==> src/rtl/upload_word_packer_if.sv <==
// upload_word_packer_if: byte upload stream in, packed word memory writes out.
//   i_clk_enable      : qualifies every state update of the packer
//   i_byte_we/addr/data: byte write stream from upload_rx
//   i_upload_complete : level, upload finished
//   i_mem_ready       : memory accepts the pending word write
//   o_mem_*           : word write request, word address, packed data, byte enables
//   o_cpu_reset       : CPU held in reset until boot
//   o_loaded_words    : accepted word writes, wraps at 2^16
//   o_error           : sticky address/overflow error
interface upload_word_packer_if;
    logic        i_clk_enable;
    logic        i_byte_we;
    logic [31:0] i_byte_addr;
    logic [7:0]  i_byte_data;
    logic        i_upload_complete;
    logic        i_mem_ready;
    logic        o_mem_we;
    logic [29:0] o_mem_addr;
    logic [31:0] o_mem_wdata;
    logic [3:0]  o_mem_be;
    logic        o_cpu_reset;
    logic [15:0] o_loaded_words;
    logic        o_error;

    modport master (
        output i_clk_enable, i_byte_we, i_byte_addr, i_byte_data, i_upload_complete, i_mem_ready,
        input  o_mem_we, o_mem_addr, o_mem_wdata, o_mem_be, o_cpu_reset, o_loaded_words, o_error
    );

    modport slave (
        input  i_clk_enable, i_byte_we, i_byte_addr, i_byte_data, i_upload_complete, i_mem_ready,
        output o_mem_we, o_mem_addr, o_mem_wdata, o_mem_be, o_cpu_reset, o_loaded_words, o_error
    );
endinterface

==> src/rtl/upload_word_packer.sv <==
// upload_word_packer: packs the upload byte stream into little-endian 32-bit word writes,
// flushes a partial word on completion, then releases the CPU after BOOT_DELAY enabled cycles.
//   clk   : single clock
//   reset : synchronous, active-high
//   bus   : upload_word_packer_if.slave (byte stream in, memory write handshake out, status)
module upload_word_packer #(
    parameter int BOOT_DELAY = 16
) (
    input  logic                 clk,
    input  logic                 reset,
    upload_word_packer_if.slave  bus
);
    localparam int CW = $clog2(BOOT_DELAY + 1);

    typedef enum logic [2:0] {COLLECT, WRITE, FLUSH, BOOT_WAIT, RUN} state_t;

    typedef struct packed {
        state_t        state;
        logic          mem_we;
        logic [29:0]   mem_addr;
        logic [31:0]   mem_wdata;
        logic [3:0]    mem_be;
        logic          cpu_reset;
        logic [15:0]   loaded_words;
        logic          error;
        logic [31:0]   expected;
        logic          skid_v;
        logic [31:0]   skid_addr;
        logic [7:0]    skid_data;
        logic [CW-1:0] boot_cnt;
    } regs_t;

    regs_t       r_cur;
    regs_t       w_nxt;
    logic        w_src_v;
    logic [31:0] w_src_addr;
    logic [7:0]  w_src_data;

    // A held skid byte is older than any live byte, so it is always consumed first.
    assign w_src_v    = r_cur.skid_v || bus.i_byte_we;
    assign w_src_addr = r_cur.skid_v ? r_cur.skid_addr : bus.i_byte_addr;
    assign w_src_data = r_cur.skid_v ? r_cur.skid_data : bus.i_byte_data;

    always_ff @(posedge clk) begin
        if (reset) begin
            r_cur           <= '0;
            r_cur.cpu_reset <= 1'b1;
        end else if (bus.i_clk_enable) begin
            r_cur <= w_nxt;
        end
    end

    always_comb begin
        w_nxt = r_cur;
        case (r_cur.state)
            COLLECT: begin
                if (w_src_v) begin
                    // Draining the skid frees it for a live byte arriving in the same cycle.
                    if (r_cur.skid_v) begin
                        w_nxt.skid_v    = bus.i_byte_we;
                        w_nxt.skid_addr = bus.i_byte_addr;
                        w_nxt.skid_data = bus.i_byte_data;
                    end
                    if (w_src_addr != r_cur.expected) begin
                        w_nxt.error = 1'b1;
                    end else begin
                        w_nxt.mem_wdata[{w_src_addr[1:0], 3'b000} +: 8] = w_src_data;
                        w_nxt.mem_be   = r_cur.mem_be | (4'b0001 << w_src_addr[1:0]);
                        w_nxt.mem_addr = w_src_addr[31:2];
                        w_nxt.expected = r_cur.expected + 32'd1;
                        w_nxt.mem_we   = &w_src_addr[1:0];
                        w_nxt.state    = (&w_src_addr[1:0]) ? WRITE : COLLECT;
                    end
                end else if (bus.i_upload_complete) begin
                    w_nxt.mem_we = |r_cur.mem_be;
                    w_nxt.state  = (|r_cur.mem_be) ? FLUSH : BOOT_WAIT;
                end
            end
            WRITE, FLUSH: begin
                if (bus.i_byte_we) begin
                    w_nxt.error     = r_cur.error | r_cur.skid_v;
                    w_nxt.skid_v    = 1'b1;
                    w_nxt.skid_addr = r_cur.skid_v ? r_cur.skid_addr : bus.i_byte_addr;
                    w_nxt.skid_data = r_cur.skid_v ? r_cur.skid_data : bus.i_byte_data;
                end
                if (bus.i_mem_ready) begin
                    w_nxt.mem_we       = 1'b0;
                    w_nxt.mem_wdata    = '0;
                    w_nxt.mem_be       = '0;
                    w_nxt.loaded_words = r_cur.loaded_words + 16'd1;
                    w_nxt.state        = (r_cur.state == WRITE) ? COLLECT : BOOT_WAIT;
                end
            end
            BOOT_WAIT: begin
                if (r_cur.boot_cnt == CW'(BOOT_DELAY - 1)) begin
                    w_nxt.cpu_reset = 1'b0;
                    w_nxt.state     = RUN;
                end else begin
                    w_nxt.boot_cnt = r_cur.boot_cnt + CW'(1);
                end
            end
            default: begin
            end
        endcase
    end

    assign bus.o_mem_we       = r_cur.mem_we;
    assign bus.o_mem_addr     = r_cur.mem_addr;
    assign bus.o_mem_wdata    = r_cur.mem_wdata;
    assign bus.o_mem_be       = r_cur.mem_be;
    assign bus.o_cpu_reset    = r_cur.cpu_reset;
    assign bus.o_loaded_words = r_cur.loaded_words;
    assign bus.o_error        = r_cur.error;
endmodule

==> src/flat_wrapper.sv <==
// flat-port wrapper written by rule: the top's interface ports become plain ports
module upload_word_packer_flat 
#(
    parameter int BOOT_DELAY = 16
)
  (clk, reset, bus_i_clk_enable, bus_i_byte_we, bus_i_byte_addr, bus_i_byte_data, bus_i_upload_complete, bus_i_mem_ready, bus_o_mem_we, bus_o_mem_addr, bus_o_mem_wdata, bus_o_mem_be, bus_o_cpu_reset, bus_o_loaded_words, bus_o_error);
  upload_word_packer_if bus_i ();
  input  logic clk;
  input  logic reset;
  input wire logic [$bits(bus_i.i_clk_enable)-1:0] bus_i_clk_enable;
  input wire logic [$bits(bus_i.i_byte_we)-1:0] bus_i_byte_we;
  input wire logic [$bits(bus_i.i_byte_addr)-1:0] bus_i_byte_addr;
  input wire logic [$bits(bus_i.i_byte_data)-1:0] bus_i_byte_data;
  input wire logic [$bits(bus_i.i_upload_complete)-1:0] bus_i_upload_complete;
  input wire logic [$bits(bus_i.i_mem_ready)-1:0] bus_i_mem_ready;
  output wire logic [$bits(bus_i.o_mem_we)-1:0] bus_o_mem_we;
  output wire logic [$bits(bus_i.o_mem_addr)-1:0] bus_o_mem_addr;
  output wire logic [$bits(bus_i.o_mem_wdata)-1:0] bus_o_mem_wdata;
  output wire logic [$bits(bus_i.o_mem_be)-1:0] bus_o_mem_be;
  output wire logic [$bits(bus_i.o_cpu_reset)-1:0] bus_o_cpu_reset;
  output wire logic [$bits(bus_i.o_loaded_words)-1:0] bus_o_loaded_words;
  output wire logic [$bits(bus_i.o_error)-1:0] bus_o_error;
  assign bus_i.i_clk_enable = bus_i_clk_enable;
  assign bus_i.i_byte_we = bus_i_byte_we;
  assign bus_i.i_byte_addr = bus_i_byte_addr;
  assign bus_i.i_byte_data = bus_i_byte_data;
  assign bus_i.i_upload_complete = bus_i_upload_complete;
  assign bus_i.i_mem_ready = bus_i_mem_ready;
  assign bus_o_mem_we = bus_i.o_mem_we;
  assign bus_o_mem_addr = bus_i.o_mem_addr;
  assign bus_o_mem_wdata = bus_i.o_mem_wdata;
  assign bus_o_mem_be = bus_i.o_mem_be;
  assign bus_o_cpu_reset = bus_i.o_cpu_reset;
  assign bus_o_loaded_words = bus_i.o_loaded_words;
  assign bus_o_error = bus_i.o_error;
  upload_word_packer #(.BOOT_DELAY(BOOT_DELAY)) u_core (.clk(clk), .reset(reset), .bus(bus_i));
endmodule
==> config.mk <==
export PLATFORM = asap7
export DESIGN_NAME = upload_word_packer_flat
export DESIGN_NICKNAME = d
export VERILOG_FILES = /design/src/rtl/upload_word_packer_if.sv /design/src/rtl/upload_word_packer.sv /design/src/flat_wrapper.sv
export SDC_FILE = /design/constraint.sdc
export NUM_CORES = 1
export LEC_CHECK = 0
export BUFFER_PORTS_ARGS = -buffer_cell BUFx4_ASAP7_75t_R
export CORE_AREA = 1 1 19 19.2
export CORNER = WC
export CTS_CLUSTER_DIAMETER = 20
export DETAILED_ROUTE_END_ITERATION = 6
export DIE_AREA = 0 0 20 20.2
export PLACE_DENSITY = 0.72
export REMOVE_ABC_BUFFERS = 1
export SLEW_MARGIN = 20
export SYNTH_ARGS = -nofsm -noshare
export SYNTH_HDL_FRONTEND = slang
export SYNTH_SLANG_ARGS = --single-unit
==> constraint.sdc <==
# times in ps, capacitances in fF
create_clock -name clk -period 850 [get_ports clk]
set_clock_uncertainty 15 [all_clocks]
set_input_delay 42.5 -clock clk [delete_from_list [all_inputs] [get_ports clk]]
set_output_delay 42.5 -clock clk [all_outputs]
set_load 2 [all_outputs]
[After elaboration in Yosys (flattened, before gate mapping)]
Cells that the tools add are included.
Word-level totals
  register bits: 166
  latch bits: 0
  memory bits (writable): 0
  memory bits (read-only): 0
  input port bits: 46
  output and inout port bits: 85
  logic and storage cells: 79
  memories: 0
Cells by class
  add/subtract/negate cells: 4
  multiply operators: 0
  div/mod/pow operators: 0
  $lt $le $gt $ge: 0
  equality and inequality tests: 14
  shift-type cells: 3
  muxes and demuxes: 24
  bitwise gates (word level): 4
  reductions and logical operators: 17
Operators by type and width (count)
  41-bit 2-to-1 mux: 2
  41-bit case mux with 2 select lines: 1
  74-bit 2-to-1 mux: 1
  36-bit 2-to-1 mux: 2
  36-bit case mux with 2 select lines: 1
  70-bit 2-to-1 mux: 1
  32-bit 2-to-1 mux: 2
  32-bit by 1-bit adder with 32-bit output, second input constant: 1
  32-bit bitwise mux: 1
  32-bit inequality test: 1
  8-bit by 7-bit variable shift with 32-bit output, first input constant: 1
  8-bit by 7-bit indexed part select with 32-bit output: 1
  5-bit AND reduction: 4
  16-bit by 1-bit adder with 16-bit output, second input constant: 1
  4-bit 2-to-1 mux: 3
  3-bit case mux with 3 select lines: 1
  3-bit AND reduction: 3
  8-bit 2-to-1 mux: 1
  2-bit by 1-bit inequality test with 1-bit output, second input constant: 4
  4-bit AND reduction: 2
  5-bit negator with 7-bit output: 1
  3-bit by 2-bit == test with 1-bit output, second input constant: 2
  2-bit inequality test, second input constant: 3
  6-bit AND reduction: 1
  other kinds (20): 25

[Depth between registers and ports, before layout]
Gate-level depths: netlist of the first run.
  depth after elaboration: 7
  depth in mapped cells: 13
  mapped depth without buffers: 8

[Least setup slack after synthesis of the first run]
OpenSTA, ideal clock, no wires.
  path type: register -> register
  from: reg u_core.r_cur[163] (netlist name)
  to: reg u_core.r_cur (netlist bit u_core.bus.o_loaded_words[15])
  setup time: 29.1 ps
  arrival time: 609.6 ps
  data required time: 805.9 ps
  path slack: 196.3 ps
  stages on the path, launching flop included: 10
  buffers on the path: 1
  period minus slack after synthesis: 653.7 ps
  cells stage by stage: DFFHQNx1 BUFx4f XNOR2x1 OR5x1 OR5x1 OR4x1 OR2x2 OR4x1 OAI21x1 AND3x2
Between the ends
  longest elaborated chain between the ends: 3
  elaborated cells between the ends (all ways): 4
  those cells by class: eq/ne (2); reduce/logical (2)
RTL lines
  start: declaration: line upload_word_packer.sv:33  | regs_t r_cur;
  start signal: assignment: line upload_word_packer.sv:49  | r_cur <= w_nxt;
  3-bit by 2-bit == test with 1-bit output / 3-bit by 1-bit == test with 1-bit output (equally long branches): line upload_word_packer.sv:55  | case (r_cur.state)
  2-bit OR reduction *: line upload_word_packer.sv:55
  3-bit AND reduction (no source line) *
Mark *: on every way between the ends. The rest lies on a longest branch, timed or not.
A chain may end at the register's enable or synchronous reset.

[Final worst setup path of the first run]
  from: reg u_core.r_cur[45] (netlist name)
  to: reg u_core.r_cur (netlist bit u_core.bus.o_mem_wdata[16])
Between the ends
  longest elaborated chain between the ends: 7
  elaborated cells between the ends (all ways): 14
  those cells by class: add/sub (1); eq/ne (3); shift (2); mux (6); reduce/logical (2)
RTL lines
  32-bit 2-to-1 mux: line upload_word_packer.sv:41  | assign w_src_addr = r_cur.skid_v ? r_cur.skid_addr : bus.i_byte_addr;
  5-bit negator with 7-bit output: line upload_word_packer.sv:67  | w_nxt.mem_wdata[{w_src_addr[1:0], 3'b000} +: 8] = w_src_data;
  8-bit by 7-bit indexed part select with 32-bit output / 8-bit by 7-bit variable shift with 32-bit output (equally long branches): line upload_word_packer.sv:67
  32-bit bitwise mux: line upload_word_packer.sv:67
  70-bit 2-to-1 mux: line upload_word_packer.sv:64  | if (w_src_addr != r_cur.expected) begin
  36-bit 2-to-1 mux: line upload_word_packer.sv:57  | if (w_src_v) begin
  36-bit case mux with 2 select lines: line upload_word_packer.sv:55
Several ways; a longest one is shown, not always the timed one. The select of a mux whose other input is x is not followed.

==> out/qor.csv, run 1 <==
stage,metric,value,unit
floorplanning,Top Ports,131,
timing,minimum clock period,801,ps
logic_synthesis,xor/xnor share of the synthesized area,2.71,%
logic_synthesis,Yosys reg bits,166,
route,post-route ant nets,0,
timing,f_max,1250,MHz
floorplanning,die area,404,sq um
setup_path,R2R Path End,u_core.bus.o_mem_wdata[16],
route,routed wl M4,220,um
route,DR iter-0 viols,304,
timing,# setup viols final,0,
place,routability cong.,0.545,
cts,"Gates resized, CTS repair",0,
grt,Tot GR Track Use,8.65,%
logic_synthesis,synthesized instance count,1235,
finish,ant diodes,0,
min_path,Hold Path Class,in -> reg,
logic_synthesis,simple-gate share of the synthesized area,24.4,%
floorplanning,CORE AREA,324,sq um
floorplanning,die extent in x,20,um
place,dpl hpwl,2.01,mm
setup_path,Critical Path RT,940,ps
grt,largest net degree at the start of global routing,68,
power_and_ir_drop,Leakage Power,2270,nW
finish,share of cells above drive strength 1,36.7,%
logic_synthesis,largest family of logic cells by synthesized area,simple AND/OR/NAND/NOR gates,
setup_path,kind of critical path,reg -> reg,
grt,global route overflow,0,
timing,PnR worst setup slack,48.7,ps
cts,CTS Buf Count,17,
min_path,Hold Crit Depth,5,
floorplanning,Die Ht,20.2,um
run_status,status,"finished, final reports clean",
power_and_ir_drop,Total Power,0.419,mW
cts,worst-skew pair later-pin latency,129,ps
cts,CTS Sinks,166,
timing,worst slew pin tran,237,ps
floorplanning,# rows,67,
timing,total negative setup slack,0,ps
logic_synthesis,post-synthesis sequential area ratio,33.8,%
setup_path,R2R setup slack,49,ps
route,DR vias,10267,
logic_synthesis,Yosys Warn Count,1,
timing,unrepaired setup endpoints after global routing,no,
setup_path,R2R Path Start,u_core.r_cur[45],
route,Routed M2 length,1.20,mm
setup_path,cells on worst reg2reg path,10,
route,Routed WL,2.89,mm
timing,Final period util,94.3,%
place,PortBufs,130,
place,post-place setup slack,81.9,ps
route,DRC,0,
run,Max-cap violations,0,
setup_path,crit path capture,u_core.bus.o_mem_wdata[16],
finish,"Area growth, synth to finish",11.7,%
logic_synthesis,post-synthesis adder-cell area fraction,0,%
grt,first-pass GRT wire length,4.64,mm
setup_path,"Data arrival, critical path",891,ps
floorplanning,initial core utilization,44.2,%
timing,max-slew violations,0,
logic_synthesis,Synth Cell Area,143,sq um
route,DR WL/cell,2.02,um
cts,clock buffer depth,2,
logic_synthesis,Cell variety after synth,31,
logic_synthesis,Compound-Gate Fraction of Synth Area,22.6,%
route,Pre-antenna DRT Iters,4,
timing,relative slew slack,26.1,%
timing,Final Hold Fails,0,
logic_synthesis,Syn Area/Cell,0.116,sq um
power_and_ir_drop,VDD IR-drop max,0.00132,V
setup_path,crit path launch,u_core.r_cur[45],
cts,post-CTS setup buffers,0,
cts,CTS Hold Buffers Added,81,
finish,fin nets,1329,
route,Via density,7.18,
cts,root buf cell,BUFx4,
setup_path,CP Launch Type,flip-flop,
grt,vias in the first global route,9504,
power_and_ir_drop,Power per Cell Area,2620,nW/um^2
cts,CTS tree,built,
cts,H-Tree Depth,4,
setup_path,Crit Path Max Fanout,67,
setup_path,Setup crit end kind,flip-flop,
route,M3 Routed Length,1.39,mm
cts,clock-pin slew on the worst setup and hold paths,29,ps
## worst min path at each step
stage / from / to / slack (ps)
2_1_floorplan: reset / u_core.bus.o_error / 19
3_5_place_dp: u_core.bus.o_error / u_core.bus.o_error / 67
3_3_place_gp: u_core.bus.o_error / u_core.bus.o_error / 67
5_1_grt: bus_i_byte_addr[20] / u_core.r_cur[33] / 0.08
4_1_cts: bus_i_byte_data[0] / u_core.r_cur[5] / 0.2
6_report: bus_i_byte_addr[15] / u_core.r_cur[28] / 3
## cell usage after synthesis
cell	n	area (sq um)
BUFx4f	1	0.117
OR4x1	14	1.43
AOI221x1	1	0.204
OA211x2	52	6.07
OR5x1	9	1.05
AND4x1	18	1.84
OA21x2	24	2.45
AND3x1	56	4.90
AOI21x1	6	0.700
AO21x1	50	4.37
NOR2x1	108	9.45
XNOR2x1	2	0.350
DFFHQNx1	166	48.4
AO221x1	2	0.292
XNOR2x2	20	3.21
AOI22x1	38	5.54
BUFx2	200	14.6
AND2x2	52	4.55
OAI21x1	48	5.60
NOR3x1	4	0.642
OA222x2	38	6.65
AND5x1	8	0.933
BUFx3	8	0.700
AO32x1	2	0.233
XOR2x2	2	0.321
NAND2x1	30	2.62
INVx1	187	8.18
AND3x2	1	0.102
AOI211x1	2	0.350
OR2x2	13	1.14
OR3x1	73	6.39
## layer usage
metal	vias up	part of all wire [%]	global-route usage (%)
M2	5519	42	20.6
M1	4141	-	-
M6	0	0	0
M5	0	2.7	2.15
M7	-	0	0
M4	93	7.6	2.12
M3	514	48	17.2
## power by group
part           total, mW  switching (mW)  leakage (nW)  internal [mW]
Clock              0.176          0.0780           119         0.0983
Sequential         0.187         0.00166           418          0.184
Combinational     0.0561          0.0305          1740         0.0239
Total              0.419           0.110          2270          0.307
## cell families (layout without fill, tap and decap cells)
| logic type | count (synthesis) | count (layout) |
|---|---|---|
| simple gates | 386 | 386 |
| xor+xnor | 24 | 24 |
| buf+inv | 396 | 457 |
| compound gates | 263 | 263 |
| flops | 166 | 166 |
## area by class of cell
class / instances / area, sq um
clock buffers: 21 / 4.65
clock inverters: 11 / 1.63
inverters: 187 / 8.24
fillers: 1680 / 164
flip-flops and latches: 166 / 48.4
repair buffers: 238 / 21.9
well taps: 134 / 3.91
multi-input cells: 673 / 71.4
## critical path: stages (launching register included)
cell and delay [ps]:
DFFHQNx3 115, BUFx6f 60, AND2x2 71, OAI21x1 19
AND4x1 53, AND5x1 69, AND4x1 98, AND3x1 104
BUFx6f 60, AND3x1 44, AO21x1 26
## registers in the layout, summed over array words and instances (netlist names)
signal,flops
u_core.bus.o_mem_we,1
u_core.r_cur,81
u_core.bus.o_error,1
u_core.bus.o_mem_addr,30
u_core.bus.o_loaded_words,16
u_core.bus.o_cpu_reset,1
u_core.bus.o_mem_wdata,32
u_core.bus.o_mem_be,4
## stage by stage
step / hold slack, ps / instances / util (%) / cell area, sq um
2_1_floorplan: 18.8 / 1026 / - / 128
4_1_cts: 0.161 / 1422 / 49.2 / 160
3_5_place_dp: 66.7 / 1309 / 45.5 / 147
6_report: 3.20 / 1430 / 49.4 / 160
3_3_place_gp: 66.5 / 1307 / 45.3 / 147
5_1_grt: 0.0827 / 1430 / 49.4 / 160
## layout by cell type, fill, tap and decap left out, types with 3 or more instances in the layout
| cell | n |
|---|---|
| AND2x2 | 52 |
| AND3x1 | 56 |
| AND4x1 | 18 |
| AND5x1 | 8 |
| AO21x1 | 50 |
| AOI21x1 | 6 |
| AOI22x1 | 38 |
| BUFx10 | 19 |
| BUFx2 | 95 |
| BUFx3 | 3 |
| BUFx4 | 131 |
| BUFx5 | 4 |
| BUFx6f | 4 |
| DFFHQNx1 | 165 |
| INVx1 | 185 |
| INVx3 | 3 |
| INVx5 | 3 |
| INVx6 | 5 |
| NAND2x1 | 30 |
| NOR2x1 | 108 |
| NOR3x1 | 4 |
| OA211x2 | 52 |
| OA21x2 | 24 |
| OA222x2 | 38 |
| OAI21x1 | 48 |
| OR2x2 | 13 |
| OR3x1 | 73 |
| OR4x1 | 14 |
| OR5x1 | 9 |
| XNOR2x2 | 20 |
(Power assumes the default switching activity.)
==> run 2, diff against run 1 <==
--- a/config.mk
+++ b/config.mk
@@ -8,12 +8,13 @@
 export BUFFER_PORTS_ARGS = -buffer_cell BUFx4_ASAP7_75t_R
 export CORE_AREA = 1 1 19 19.2
 export CORNER = WC
+export CTS_BUF_LIST = BUFx16f_ASAP7_75t_R
 export CTS_CLUSTER_DIAMETER = 20
 export DETAILED_ROUTE_END_ITERATION = 6
 export DIE_AREA = 0 0 20 20.2
-export PLACE_DENSITY = 0.72
+export PLACE_DENSITY = 0.65
 export REMOVE_ABC_BUFFERS = 1
-export SLEW_MARGIN = 20
+export SLEW_MARGIN = 15
 export SYNTH_ARGS = -nofsm -noshare
 export SYNTH_HDL_FRONTEND = slang
 export SYNTH_SLANG_ARGS = --single-unit
==> run 2 against run 1 <==
Worst hold slack better by 9.3 ps. Register-to-register slack better by 28 ps. Die area unchanged. First-iteration DRC count down 17%. Combinational power down 10%. Clock-buffer cell count down 2. Non-clock buffer count down 89. Sequential power about the same. Maximum frequency up 3.6%. Via count down 5.2%. Final cell count down 6.2%. Highest routed layer unchanged.
==> out/qor.csv, run 2 (synthesized netlist as in run 1, its figures left out) <==
stage,metric,value,unit,change
run_status,status,"finished, final reports clean",,
setup_path,"Data arrival, critical path",831,ps,-60 ps
finish,Non-Filler Instances,1341,,-6.2%
grt,global route overflow,0,,unchanged
run,Max-cap violations,0,,unchanged
timing,unrepaired setup endpoints after global routing,no,,
finish,"Area growth, synth to finish",8.51,%,
route,M3 Routed Length,1.34,mm,-3.9%
setup_path,R2R setup slack,77,ps,+28 ps
route,routed wl M4,188,um,-15%
power_and_ir_drop,VDD IR-drop max,0.00191,V,+45%
grt,largest net degree at the start of global routing,64,,-5.9%
timing,relative slew slack,27.6,%,+1.5 points
floorplanning,Die Ht,20.2,um,unchanged
route,Routed WL,2.81,mm,-2.8%
setup_path,Crit Path Max Fanout,41,,-39%
grt,vias in the first global route,9084,,-4.4%
place,PortBufs,130,,unchanged
route,DR iter-0 viols,253,,-17%
timing,worst slew pin tran,232,ps,-4.93 ps
cts,CTS Buf Count,17,,unchanged
setup_path,kind of critical path,reg -> reg,,
route,Pre-antenna DRT Iters,3,,-1
setup_path,CP max-delay cell,DFFHQNx3,,
setup_path,worst-path cell chain,"BUFx6f, AND2x2, OAI21x1, AND4x1, AND5x1, AND4x1, AND2x2, BUFx2, NAND2x1, OA211x2",,
cts,CTS Sinks,166,,unchanged
setup_path,Setup crit end kind,flip-flop,,
timing,Final period util,91.0,%,-3.3 points
cts,worst-skew pair later-pin latency,85,ps,-45 ps
cts,CTS tree,built,,
setup_path,CP Launch Type,flip-flop,,
floorplanning,CORE AREA,324,sq um,unchanged
finish,register area,48.4,sq um,unchanged
finish,largest register by flop count,u_core.r_cur,,
timing,max-slew violations,0,,unchanged
setup_path,CP top delay family,simple AND/OR/NAND/NOR gates,,
floorplanning,initial core utilization,44.2,%,unchanged
cts,"Gates resized, CTS repair",0,,unchanged
route,Via density,7.26,,+1.1%
cts,clock buffer depth,2,,unchanged
power_and_ir_drop,Leakage Power,2220,nW,-2.4%
power_and_ir_drop,Power per Cell Area,2890,nW/um^2,+11%
cts,clock-pin slew on the worst setup and hold paths,19,ps,-10 ps
finish,fin nets,1240,,-6.7%
cts,CTS Hold Buffers Added,0,,-100%
grt,Tot GR Track Use,8.42,%,-0.23 points
floorplanning,die extent in x,20,um,unchanged
setup_path,Critical Path RT,908,ps,-32 ps
finish,"Design Area, Final",156,sq um,-2.9%
floorplanning,die area,404,sq um,unchanged
min_path,HP Start,reset,,
place,Post-Place Cell Area,147,sq um,-0.38%
floorplanning,# rows,67,,unchanged
setup_path,cells on worst reg2reg path,10,,unchanged
finish,most common library cell in the layout ignoring fill and taps,INVx1,,
cts,root buf cell,BUFx16f,,
route,post-route ant nets,0,,unchanged
finish,"Core Util, Final",48.0,%,-1.4 points
place,placed insts,1307,,-0.15%
place,dpl hpwl,2.01,mm,-0.13%
setup_path,Critical Path Max Stage Delay,141,ps,+26 ps
timing,Final Hold Fails,0,,unchanged
finish,share of cells above drive strength 1,32.0,%,-4.7 points
grt,first-pass GRT wire length,4.46,mm,-4.0%
cts,H-Tree Depth,4,,unchanged
finish,area of the multi-input gates,71.4,sq um,unchanged
setup_path,R2R Path Start,u_core.r_cur[45],,
route,Routed M2 length,1.18,mm,-1.7%
finish,ant diodes,0,,unchanged
timing,f_max,1290,MHz,+3.6%
min_path,Hold Path Class,in -> reg,,
finish,Filler cells,1703,,+1.4%
route,DR vias,9730,,-5.2%
route,DRC,0,,unchanged
timing,minimum clock period,773,ps,-27.8 ps
floorplanning,Top Ports,131,,unchanged
finish,"commonest non-fill, non-tap cells in the layout","INVx1 (185), DFFHQNx1 (165), BUFx4 (130)",,
finish,max reg flops,81,,unchanged
timing,# setup viols final,0,,unchanged
setup_path,R2R Path End,u_core.bus.o_mem_addr[14],,
setup_path,CP bufs+invs,2,,unchanged
min_path,Hold Crit Depth,2,,-3
route,DR WL/cell,2.10,um,+3.7%
place,routability cong.,0.546,,+0.15%
timing,total negative setup slack,0,ps,unchanged
cts,post-CTS setup buffers,0,,unchanged
min_path,Hold Path End,u_core.r_cur[32],,
[run 2: cell count changes in the layout (fill, tap and decap cells not counted), sizes merged]
cell,before,now
BUF,259,168
CKINVDC,2,4
[run 2: where the power goes]
group	internal [mW]	switching, mW	leakage [nW]
sequential	0.186	0.00176	418
clock	0.127	0.0848	156
combinational	0.0199	0.0288	1640
total	0.332	0.115	2220
[run 2: cell type report]
| cell class | instances | area share, % |
|---|---|---|
| multi-input combinational | 673 | 45.9 |
| clock buffer | 19 | 3.92 |
| sequential | 166 | 31.1 |
| tap | 134 | 2.51 |
| timing repair buffer | 149 | 9.88 |
| inverter | 187 | 5.30 |
| clock inverter | 13 | 1.38 |
[run 2: metrics by stage]
| step | total power [mW] | hold slack (ps) | setup slack [ps] |
|---|---|---|---|
| 2_1_floorplan | 0.228 | 18.8 | -585 |
| 3_3_place_gp | 0.242 | 65.3 | 89.2 |
| 3_5_place_dp | 0.243 | 64.9 | 85.8 |
| 4_1_cts | 0.452 | 11.4 | 80.7 |
| 5_1_grt | 0.460 | 13.0 | 52.4 |
| 6_report | 0.450 | 12.5 | 76.6 |
[run 2: routing by layer]
layer,global-route usage (%),part of all wire [%],up-vias
M7,0,0,-
M6,0,0,0
M5,2.57,3.7,0
M4,2.05,6.7,99
M3,16.7,48,413
M2,19.8,42,5256
M1,-,-,3962
[run 2: worst max-delay path by stage]
| stage | slack (ps) | end | start | cells after the start |
|---|---|---|---|---|
| after floorplan | -585 | u_core.r_cur[55] | u_core.r_cur[45] | 8 |
| after global placement | 89 | u_core.bus.o_mem_wdata[26] | u_core.r_cur[45] | 10 |
| after detailed placement | 86 | u_core.bus.o_mem_addr[14] | u_core.r_cur[45] | 10 |
| after CTS | 81 | u_core.bus.o_mem_addr[14] | u_core.r_cur[45] | 10 |
| after global routing | 52 | u_core.bus.o_mem_addr[14] | u_core.r_cur[45] | 10 |
| final | 77 | u_core.bus.o_mem_addr[14] | u_core.r_cur[45] | 10 |
==> run 3, diff against run 2 <==
--- a/config.mk
+++ b/config.mk
@@ -6,13 +6,12 @@
 export NUM_CORES = 1
 export LEC_CHECK = 0
 export BUFFER_PORTS_ARGS = -buffer_cell BUFx4_ASAP7_75t_R
-export CORE_AREA = 1 1 19 19.2
+export CORE_AREA = 1 1 23 23.2
 export CORNER = WC
 export CTS_BUF_LIST = BUFx16f_ASAP7_75t_R
 export CTS_CLUSTER_DIAMETER = 20
 export DETAILED_ROUTE_END_ITERATION = 6
-export DIE_AREA = 0 0 20 20.2
-export PLACE_DENSITY = 0.65
+export DIE_AREA = 0 0 24 24.2
 export REMOVE_ABC_BUFFERS = 1
 export SLEW_MARGIN = 15
 export SYNTH_ARGS = -nofsm -noshare
==> run 3 against run 2 <==
Maximum frequency decreased by 1.2%. Register-to-register slack got worse by 9 ps. Critical path depth unchanged. Wire length increased by 14%. Final cell count increased by 2.0%. Global-route usage decreased by 1.8 points. Final area decreased by 0.64%. Via count increased by 3.2%. Largest power group unchanged. Sequential share of layout area increased by 0.20 points. Critical path type unchanged. Clock-buffer cell count decreased by 2.
==> out/qor.csv, run 3 (synthesized netlist as in run 1, its figures left out) <==
stage,metric,value,unit,change
finish,ant diodes,0,,unchanged
timing,unrepaired setup endpoints after global routing,no,,
finish,max reg flops,81,,unchanged
grt,vias in the first global route,9020,,-0.70%
route,post-route ant nets,0,,unchanged
power_and_ir_drop,Leakage Power,2200,nW,-0.98%
timing,worst slew pin tran,244,ps,+12.7 ps
floorplanning,CORE AREA,479,sq um,+48%
finish,fin nets,1239,,-0.081%
cts,clock buffer depth,2,,unchanged
route,DR iter-0 viols,207,,-18%
cts,clock-pin slew on the worst setup and hold paths,19,ps,about the same
timing,f_max,1280,MHz,-1.2%
place,post-place setup slack,88.1,ps,+2.30 ps
cts,H-Tree Depth,4,,unchanged
setup_path,Setup crit end kind,flip-flop,,
grt,largest net degree at the start of global routing,62,,-3.1%
run_status,status,"finished, final reports clean",,
cts,worst-skew pair later-pin latency,87,ps,+3 ps
timing,Final Hold Fails,0,,unchanged
grt,global route overflow,0,,unchanged
power_and_ir_drop,VDD IR-drop max,0.00147,V,-23%
cts,CTS Buf Count,17,,unchanged
finish,largest register by flop count,u_core.r_cur,,
finish,"Area growth, synth to finish",7.82,%,
cts,"Gates resized, CTS repair",0,,unchanged
timing,Hold Slack,10.4,ps,-2.12 ps
run,Max-cap violations,0,,unchanged
setup_path,Critical Path RT,909,ps,about the same
place,dpl hpwl,2.24,mm,+12%
setup_path,CP Launch Type,flip-flop,,
timing,relative slew slack,23.7,%,-4.0 points
cts,CTS Sinks,166,,unchanged
route,Routed WL,3.21,mm,+14%
finish,Filler cells,2223,,+31%
place,PortBufs,130,,unchanged
timing,total negative setup slack,0,ps,unchanged
floorplanning,# rows,81,,+21%
finish,"commonest non-fill, non-tap cells in the layout","INVx1 (187), DFFHQNx1 (165), BUFx4 (130)",,
cts,post-CTS setup buffers,0,,unchanged
power_and_ir_drop,Total Power,0.432,mW,-4.1%
cts,CTS tree,built,,
route,M3 Routed Length,1.41,mm,+5.4%
setup_path,"Data arrival, critical path",841,ps,+10 ps
floorplanning,Die Ht,24.2,um,+20%
setup_path,Crit Path Max Fanout,61,,+49%
cts,root buf cell,BUFx16f,,
timing,max-slew violations,0,,unchanged
floorplanning,Top Ports,131,,unchanged
power_and_ir_drop,Power per Cell Area,2790,nW/um^2,-3.4%
route,DR WL/cell,2.34,um,+12%
route,Top Metal Used,M5,,
floorplanning,die extent in x,24,um,+20%
route,Pre-antenna DRT Iters,5,,+2
route,routed wl M4,259,um,+38%
route,Routed M2 length,1.36,mm,+16%
route,Via density,7.34,,+1.1%
timing,# setup viols final,0,,unchanged
finish,share of cells above drive strength 1,31.8,%,-0.22 points
setup_path,kind of critical path,reg -> reg,,
timing,Final period util,92.1,%,+1.1 points
finish,"Core Util, Final",32.2,%,-16 points
timing,minimum clock period,783,ps,+9.44 ps
min_path,Hold Path Class,in -> reg,,
floorplanning,initial core utilization,29.9,%,-14 points
grt,Tot GR Track Use,6.63,%,-1.8 points
route,DRC,0,,unchanged
finish,most common library cell in the layout ignoring fill and taps,INVx1,,
timing,PnR worst setup slack,67.1,ps,-9.44 ps
cts,CTS Hold Buffers Added,0,,unchanged
floorplanning,die area,581,sq um,+44%
route,DR vias,10038,,+3.2%
place,routability cong.,0.554,,+1.4%
grt,first-pass GRT wire length,4.88,mm,+9.5%
[run 3: changes by cell type in the layout (fill, tap and decap cells not counted), moves of 2 or more]
cell | previous run | this run
INVx2 | 3 | 5
INVx3 | 3 | 5
BUFx16f | 19 | 17
CKINVDCx5p33 | 2 | 0
INVx5 | 2 | 5
INVx6 | 3 | 0
CKINVDCx6p67 | 2 | 0
INVx1 | 185 | 187
[run 3: worst max-delay path: stages, from the launching register on]
cell and delay, ps:
DFFHQNx3 106, BUFx5 71, AND2x2 75, OAI21x1 19, AND4x1 52, AND5x1 62, AND4x1 81, AND2x2 89
BUFx2 79, NAND2x1 19, OA211x2 55
[run 3: final timing paths]
path	start	endpoint	slack, ps	cells past startpoint
worst max-delay path	u_core.r_cur[45]	u_core.bus.o_mem_addr[19]	67	10
worst max register to register	u_core.r_cur[45]	u_core.bus.o_mem_addr[19]	67	10
worst min-delay path	reset	u_core.r_cur[22]	10	2
worst min register to register	u_core.bus.o_error	u_core.bus.o_error	64	1
[run 3: metrics by stage]
step	cell area, sq um	cells
finish	155	1368
global route	155	1368
CTS	154	1366
detailed placement	148	1334
global placement	148	1334
floorplan	128	1026
[run 3: cell type report]
class                   count  area [sq um]  area share [%]
multi-input cells         673          71.4            46.2
flip-flops and latches    166          48.4            31.3
repair buffers            148          15.2            9.86
inverters                 187          8.24            5.33
clock buffers              17          5.45            3.53
well taps                 162          4.72            3.06
clock inverters            15          1.11           0.717
[run 3: power by group]
| group | internal, mW | leakage [nW] | switching, mW | total, mW |
|---|---|---|---|---|
| Clock | 0.112 | 136 | 0.0805 | 0.193 |
| Sequential | 0.186 | 418 | 0.00161 | 0.188 |
| Combinational | 0.0198 | 1640 | 0.0295 | 0.0509 |
[run 3: per-layer routing]
| metal | up-vias | track usage, % |
|---|---|---|
| M7 | - | 0 |
| M6 | 0 | 0 |
| M5 | 0 | 2.69 |
| M4 | 90 | 2.37 |
| M3 | 501 | 11.9 |
| M2 | 5486 | 15.8 |
| M1 | 3961 | - |
